<file path="config.mk">
export PLATFORM = ihp-sg13g2
export DESIGN_NAME = ram_block_mover
export DESIGN_NICKNAME = d
export VERILOG_FILES = /design/src/rtl/ram_block_mover.sv
export SDC_FILE = /design/constraint.sdc
export NUM_CORES = 1
export LEC_CHECK = 0
export BUFFER_PORTS_ARGS = -buffer_cell sg13g2_buf_2
export CORE_ASPECT_RATIO = 1.4
export CORE_MARGIN = 22
export CORE_UTILIZATION = 51
export CTS_BUF_LIST = sg13g2_buf_2 sg13g2_buf_4 sg13g2_buf_8
export CTS_CLUSTER_DIAMETER = 30
export CTS_CLUSTER_SIZE = 5
export DETAILED_ROUTE_END_ITERATION = 7
export PLACE_DENSITY = 0.79
export SLEW_MARGIN = 10
export SYNTH_ARGS = -nofsm -noshare
export SYNTH_HDL_FRONTEND = slang
export SYNTH_SLANG_ARGS = --single-unit
</file>
<file path="constraint.sdc">
create_clock -name clock -period 1 [get_ports clock]
set_input_delay 0.15 -clock clock [delete_from_list [all_inputs] [get_ports clock]]
set_output_delay 0.15 -clock clock [all_outputs]
set_load 0.05 [all_outputs]
</file>
<file path="src/rtl/ram_block_mover.sv">
// Block copy / constant fill master for the 32K x 16 single-port data RAM.
// One read then one write per copied word; fill writes one word per cycle.
module ram_block_mover #(
  parameter int ADDR_W = 15,
  parameter int DATA_W = 16
) (
  input  logic              clock,
  input  logic              reset_n,
  input  logic              start,
  input  logic              mode,
  input  logic [ADDR_W-1:0] src_addr,
  input  logic [ADDR_W-1:0] dst_addr,
  input  logic [ADDR_W:0]   length,
  input  logic [DATA_W-1:0] fill_value,
  output logic              busy,
  output logic              done,
  output logic [ADDR_W:0]   count,
  output logic [ADDR_W-1:0] ram_address,
  output logic              ram_load,
  output logic [DATA_W-1:0] ram_in,
  input  logic [DATA_W-1:0] ram_out
);

  typedef enum logic [1:0] {
    S_IDLE  = 2'd0,
    S_READ  = 2'd1,
    S_WRITE = 2'd2,
    S_DONE  = 2'd3
  } state_t;

  localparam logic [ADDR_W-1:0] ADDR_ONE = ADDR_W'(1);
  localparam logic [ADDR_W:0]   CNT_ONE  = (ADDR_W + 1)'(1);

  state_t              state_q, state_d;
  logic                mode_q;
  logic [ADDR_W-1:0]   src_q;
  logic [ADDR_W-1:0]   dst_q;
  logic [ADDR_W:0]     rem_q;
  logic [DATA_W-1:0]   fill_q;
  logic [ADDR_W:0]     count_q;
  logic [ADDR_W-1:0]   last_addr_q;

  always_ff @(posedge clock or negedge reset_n) begin
    if (!reset_n) begin
      state_q <= S_IDLE;
    end else begin
      state_q <= state_d;
    end
  end

  always_comb begin
    state_d = state_q;
    case (state_q)
      S_IDLE: begin
        if (start) begin
          if (length == '0) begin
            state_d = S_DONE;
          end else if (mode) begin
            state_d = S_WRITE;
          end else begin
            state_d = S_READ;
          end
        end
      end
      S_READ:  state_d = S_WRITE;
      S_WRITE: begin
        if (rem_q == CNT_ONE) begin
          state_d = S_DONE;
        end else if (mode_q) begin
          state_d = S_WRITE;
        end else begin
          state_d = S_READ;
        end
      end
      S_DONE:  state_d = S_IDLE;
      default: state_d = S_IDLE;
    endcase
  end

  // ram_load comes straight from the state register so an async reset
  // removes the write enable without waiting for a clock edge.
  always_comb begin
    busy        = 1'b0;
    done        = 1'b0;
    ram_load    = 1'b0;
    ram_address = last_addr_q;
    ram_in      = '0;
    case (state_q)
      S_READ: begin
        busy        = 1'b1;
        ram_address = src_q;
      end
      S_WRITE: begin
        busy        = 1'b1;
        ram_load    = 1'b1;
        ram_address = dst_q;
        ram_in      = mode_q ? fill_q : ram_out;
      end
      S_DONE: begin
        done = 1'b1;
      end
      default: begin
        busy = 1'b0;
      end
    endcase
  end

  always_ff @(posedge clock or negedge reset_n) begin
    if (!reset_n) begin
      mode_q      <= 1'b0;
      src_q       <= '0;
      dst_q       <= '0;
      rem_q       <= '0;
      fill_q      <= '0;
      count_q     <= '0;
      last_addr_q <= '0;
    end else begin
      if (state_q == S_IDLE && start) begin
        mode_q  <= mode;
        src_q   <= src_addr;
        dst_q   <= dst_addr;
        rem_q   <= length;
        fill_q  <= fill_value;
        count_q <= '0;
      end
      if (state_q == S_WRITE) begin
        count_q <= count_q + CNT_ONE;
        src_q   <= src_q + ADDR_ONE;
        dst_q   <= dst_q + ADDR_ONE;
        rem_q   <= rem_q - CNT_ONE;
      end
      // Keeps the address bus steady once the transfer leaves READ/WRITE.
      if (state_q == S_READ || state_q == S_WRITE) begin
        last_addr_q <= ram_address;
      end
    end
  end

  assign count = count_q;

endmodule

</file>
==> results of run 1 <==
-- worst max-delay path by stage --
stage               start        end
5_1_grt        state_q[0]  ram_in[5]
4_1_cts        state_q[0]  ram_in[8]
3_5_place_dp   state_q[0]  rem_q[12]
6_report       state_q[0]   dst_q[1]
3_3_place_gp   state_q[0]  rem_q[12]
2_1_floorplan    count[0]  count[10]
-- Yosys cell counts, drive strengths merged --
master / number
a21o: 6
a21oi: 66
a221oi: 5
a22oi: 13
and2: 12
and3: 4
and4: 8
buf: 42
dfrbpq: 96
inv: 17
mux2: 36
nand2: 43
nand2b: 39
nand3: 36
nand3b: 3
nand4: 9
nor2: 53
nor2b: 12
nor3: 23
nor4: 8
o21ai: 65
or2: 3
or3: 2
xnor2: 1
xor2: 2
-- power groups by stage --
stage               combinational, uW  sequential, uW  clock (uW)
floorplan                        5320            8120           0
global placement                 8020            8000           0
detailed placement               8330            8050           0
CTS                             11300            8020        2560
global route                    12700            8180        2690
finish                          12000            8090        2540
-- registers in the layout, summed over array words and instances (netlist names) --
register / flops
rem_q: 16
count: 16
src_q: 15
mode_q: 1
dst_q: 15
state_q: 2
fill_q: 16
last_addr_q: 15
-- layout by cell type (no fill, tap or decap), types with 13 or more instances in the layout --
cell type / instances
a21oi_2: 36
o21ai_1: 65
nand2b_1: 37
buf_8: 91
buf_1: 177
nor2_2: 28
inv_1: 16
mux2_1: 36
a21oi_1: 30
dfrbpq_1: 88
nor2_1: 25
nand3_1: 36
nor3_1: 13
buf_2: 147
a22oi_1: 13
nand2_1: 39
-- stage by stage --
| stage | util, % | cell area, sq um | setup TNS (ns) | hold slack [ns] |
|---|---|---|---|---|
| after floorplan | - | 10000 | -1.60 | 0.246 |
| after global placement | 66.1 | 12500 | -3.64 | 0.281 |
| after detailed placement | 66.1 | 12500 | -7.82 | 0.290 |
| after CTS | 78.5 | 14800 | -15.91 | 0.0760 |
| after global routing | 80.0 | 15100 | -25.11 | 0.0705 |
| final | 80.0 | 15100 | -17.06 | 0.0910 |
-- repair_timing --
| item | CTS | global route |
|---|---|---|
| setup endpoints to repair | 110 | 121 |
| resized for setup | 194 | 27 |
| pin swaps | 72 | 29 |
| setup buffers | 56 | 23 |
-- worst register-to-register path, delay by kind of cell (launching register included) --
family                 cells  stage delay [ns]
AOI/OAI and AO/OA          1             0.14
buffers and inverters      4             0.36
DFF                        1             0.19
and+or+nand+nor            4             0.38
-- cell families (layout without fill, tap and decap cells) --
family | after synthesis | after routing | synth area share [%]
mux | 36 | 36 | 6.72
xor+xnor | 3 | 3 | 0.448
flops | 96 | 96 | 48.4
simple gates | 255 | 255 | 23.9
compound gates | 155 | 155 | 15.2
buf+inv | 59 | 454 | 5.32
-- layer usage --
metal / track usage, % / routed length [microns]
Metal2: 31.6 / 15700
Metal3: 14.6 / 10500
Metal4: 0.642 / 2050
Metal5: 0 / 29
-- area by class of cell --
cell class / instances / area, sq um
Multi-Input combinational cell: 449 / 4870
Fill cell: 626 / 3770
Sequential cell: 96 / 4720
Clock buffer: 32 / 537
Timing Repair Buffer: 405 / 4890
Inverter: 17 / 98.0
==> metrics.cfg, run 1 <==
[setup_path]
path_cells = buf_8 -> buf_1 -> nand2b_2 -> nor2_2 -> buf_8 -> nor2_2 -> buf_8 -> o21ai_1 -> nand2_1
cp_top_family = simple AND/OR/NAND/NOR gates
end_kind = flip-flop
startpoint_type = flip-flop
cp_num_buf_inv = 4
cp.required_ns = 1.10
crit_arrival_ns = 1.32
cpPeakStageDelay_ns = 0.19
rrSetupSlack_ns = -0.21
r2r-end = dst_q[1]
worstReg2RegStart = state_q[0]
reg2reg_depth = 9
path_common_cell = buf_8
worst_path_max_delay_cell = dfrbpq_2
path_depth = 9
crit_fanout = 6
critPathKind = flip-flop to flip-flop

[floorplan]
rows = 43
core_sq_mm = 0.0189
ioPinCount = 132
tapCellCount = 0
die_area_sq_mm = 0.0333
die_x_microns = 161
die_height_microns = 207
start_util_pct = 51.5

[run_status]
violations = fanout limit, setup timing
outcome = complete, but fails checks

[grt]
antenna_found_initial = 0
grt_pass1_vias = 5890
grt_pass1_wl_microns = 41600
grt_overflow = 0
grt_max_degree = 17
grt_use_total_pct = 11.1

[timing]
finalCriticalPeriod_ns = 1.21
rsz0062_at_grt = true
worst_slew_margin_rel_pct = 90.2
worst_slack_ns = -0.214
fin_crit_sh_pct = 121
fmax_mhz = 823
worst_pin_slew_ns = 0.246
final-setup-viol-count = 120
fanout_violations = 1
drv_slew = 0
hold_violations = 0
finClkSkew_ns = 0.00562

[detailed_routing]
dr.pass1.iters = 5
dr.first_iter.drc_count = 464
postRouteAntennaNets = 0
viasPerCell = 6.30
wirelength_microns = 28200
wl_per_cell_microns = 28.2
vias = 6295
drc = 0

[placed_design]
gp_congestion = 0.628
dp_hpwl_microns = 19800
dp_worst_setup_slack_ns = -0.155
placed_cells = 893
portBuffers = 131

[synthesis]
yosysWarnings = 1
synth_top_cells_by_area = dfrbpq_1 48%, mux2_1 6.7%, a21oi_1 6.2%
synth_cell_types = 32
ys_ff_latch = 96
syn_nets = 686
synth_top_area_cell = dfrbpq_1
syn_inst = 604
synth_area_sq_mm = 0.00972
synth_area_per_cell_sq_um = 16.1
synth_top_area_share_pct = 48.4
ys_seq_area_share_pct = 48.4

[pwr]
power_density_mw_per_mm2 = 1500
power_frac_seq_pct = 35.7
comb_power_share_pct = 53.1
vdd_drop_max_v = 0.0283
power_switching_uw = 7550
p_leak_uw = 0.414
total_power_uw = 22600
intPower_uw = 15100
clkPwrFrac_pct = 11.2
switching_share_pct = 33.3

[clock_network]
htreeDepth = 4
clk_latency_ns = 0.23
cts_buffers = 17
cts-root-buf = buf_8
path_clk_slew_ns = 0.03
clock_path_buffers = 2
hold_buffers = 0
cts_sinks = 96
cts_tree = built

[min_path]
min_from = src_addr[6]
whs_endpoint = src_q[6]
hold_class = primary input to flip-flop
worstHoldPathCells = 3

[run]
cap_violations = 0

[layout]
finalNonFillerCells = 999
diodes = 0
area_growth_pct = 55.4
drive_gt1_share_pct = 35.7
layout.nets = 1068

Note: power is estimated with default switching activity, not from simulation.
==> run 2, diff against run 1 <==
--- a/config.mk
+++ b/config.mk
@@ -8,12 +8,12 @@
 export BUFFER_PORTS_ARGS = -buffer_cell sg13g2_buf_2
 export CORE_ASPECT_RATIO = 1.4
 export CORE_MARGIN = 22
-export CORE_UTILIZATION = 51
+export CORE_UTILIZATION = 56
 export CTS_BUF_LIST = sg13g2_buf_2 sg13g2_buf_4 sg13g2_buf_8
 export CTS_CLUSTER_DIAMETER = 30
 export CTS_CLUSTER_SIZE = 5
 export DETAILED_ROUTE_END_ITERATION = 7
-export PLACE_DENSITY = 0.79
+export PLACE_DENSITY = 0.83
 export SLEW_MARGIN = 10
 export SYNTH_ARGS = -nofsm -noshare
 export SYNTH_HDL_FRONTEND = slang
==> constraint.sdc (replaced) <==
create_clock -name clock -period 1.3 [get_ports clock]
set_input_delay 0.195 -clock clock [delete_from_list [all_inputs] [get_ports clock]]
set_output_delay 0.195 -clock clock [all_outputs]
set_load 0.05 [all_outputs]
==> metrics.cfg, run 2 (synthesis gave the netlist of run 1 again) <==
[grt]
grt_overflow = 0
grt_max_degree = 17
grt_use_total_pct = 9.94
grt_pass1_vias = 5078
grt_pass1_wl_microns = 34700
antenna_found_initial = 0

[setup_path]
cpPeakStageDelay_ns = 0.22
crit_arrival_ns = 1.10
path_common_cell = buf_8
cp_num_buf_inv = 3
cp_top_family = buffers and inverters
crit_fanout = 7
end_kind = primary output
critPathKind = flip-flop to primary output
worst_path_max_delay_cell = dfrbpq_2
cp.required_ns = 1.11
startpoint_type = flip-flop
path_cells = buf_8 -> buf_8 -> mux2_1 -> nor2_1 -> a21oi_1 -> buf_4

[layout]
diodes = 0
layout.nets = 902
area_growth_pct = 31.3
fin_util_pct = 74.3
most-common-layout-cells = 137 x buf_2, 92 x dfrbpq_1, 65 x o21ai_1
drive_gt1_share_pct = 31.5
layout_commonest_cell = buf_2
finalNonFillerCells = 833

[min_path]
hold_class = primary input to flip-flop

[pwr]
p_leak_uw = 0.387
vdd_drop_max_v = 0.0175
power_density_mw_per_mm2 = 1180
total_power_uw = 15000

[floorplan]
ioPinCount = 132
die_x_microns = 155
core_sq_mm = 0.0172
tapCellCount = 0
rows = 41
start_util_pct = 56.6
die_height_microns = 200
die_area_sq_mm = 0.0311

[detailed_routing]
highest_layer = Metal4
dr.first_iter.drc_count = 356
dr.pass1.iters = 5
wl_metal2_microns = 13200
vias = 5317
postRouteAntennaNets = 0
wl_metal4_microns = 1200
dr_wl_metal3_microns = 9190
wirelength_microns = 23600
wl_per_cell_microns = 28.3
drc = 0
viasPerCell = 6.38

[timing]
rsz0062_at_grt = true
drv_slew = 0
worst_slew_margin_rel_pct = 90.3
finClkSkew_ns = 0.00456
finalCriticalPeriod_ns = 1.29
final-setup-viol-count = 0
hold_ws_ns = 0.130
worst_pin_slew_ns = 0.244
fanout_violations = 1
hold_violations = 0
fin_crit_sh_pct = 99.5
fmax_mhz = 773

[clock_network]
htreeDepth = 4
clock_path_buffers = 2
cts_buffers = 17
clk_latency_ns = 0.23
cts_tree = built
cts_sinks = 96
path_clk_slew_ns = 0.03
cts-root-buf = buf_8

[run]
cap_violations = 0

[placed_design]
placed_cells = 783
gp_congestion = 0.544
portBuffers = 131
dp_hpwl_microns = 17900

[run_status]
outcome = complete, but fails checks
violations = fanout limit

==> run 2: cell types whose count changed in the layout (fill, tap and decap cells not counted), sizes merged <==
| cell | previous run | this run |
|---|---|---|
| buf | 437 | 271 |
==> run 2: area by class of cell <==
type / instances / area (sq um)
repair buffers: 239 / 2740
flip-flops and latches: 96 / 4710
inverters: 17 / 98.0
clock buffers: 32 / 537
multi-input cells: 449 / 4680
fillers: 734 / 4420
==> run 2: where the power goes <==
part	internal, uW	switching, uW
clock network	1170	757
logic	3070	3600
registers	5690	704
==> run 2: metrics by stage <==
step | setup TNS [ns] | setup slack (ns) | instance area, sq um
floorplan | 0 | 0.00782 | 9720
global placement | 0 | 0.0804 | 11200
detailed placement | -0.00279 | -0.00279 | 11200
CTS | -0.0345 | -0.0159 | 12200
global route | -0.655 | -0.0735 | 12800
finish | 0 | 0.00710 | 12800
==> run 2: timing repair <==
| item | CTS | global route |
|---|---|---|
| hold buffers | 0 | 0 |
| pin swaps | 0 | 11 |
| gates resized for setup | 76 | 75 |
| setup endpoints to repair | 33 | 72 |
| setup buffers | 1 | 17 |
==> run 2: layer usage <==
layer / vias up / global-route usage, %
Metal1: 2646 / -
Metal2: 2461 / 27.9
Metal3: 210 / 13.5
Metal4: 0 / 0.120
Metal5: - / 0
==> run 2: worst paths after layout <==
check                                   from  cells past startpoint  slack, ns        endpoint
max in group asynchronous            reset_n                      5       0.51        count[6]
min in group asynchronous            reset_n                      1       0.22        rem_q[4]
worst max register to register    state_q[0]                      6       0.05       fill_q[6]
worst min-delay path            dst_addr[13]                      3       0.13       dst_q[13]
worst min register to register     count[15]                      1       0.29       count[15]
worst max-delay path              state_q[0]                      6      0.007  ram_address[9]
==> run 2: worst reg2reg max path, stage by stage, from the launching register on <==
cell and delay [ns]:
dfrbpq_2 0.21, buf_1 0.11, nand2b_1 0.15, nor2_2 0.10, buf_4 0.14, buf_1 0.21
mux2_1 0.21
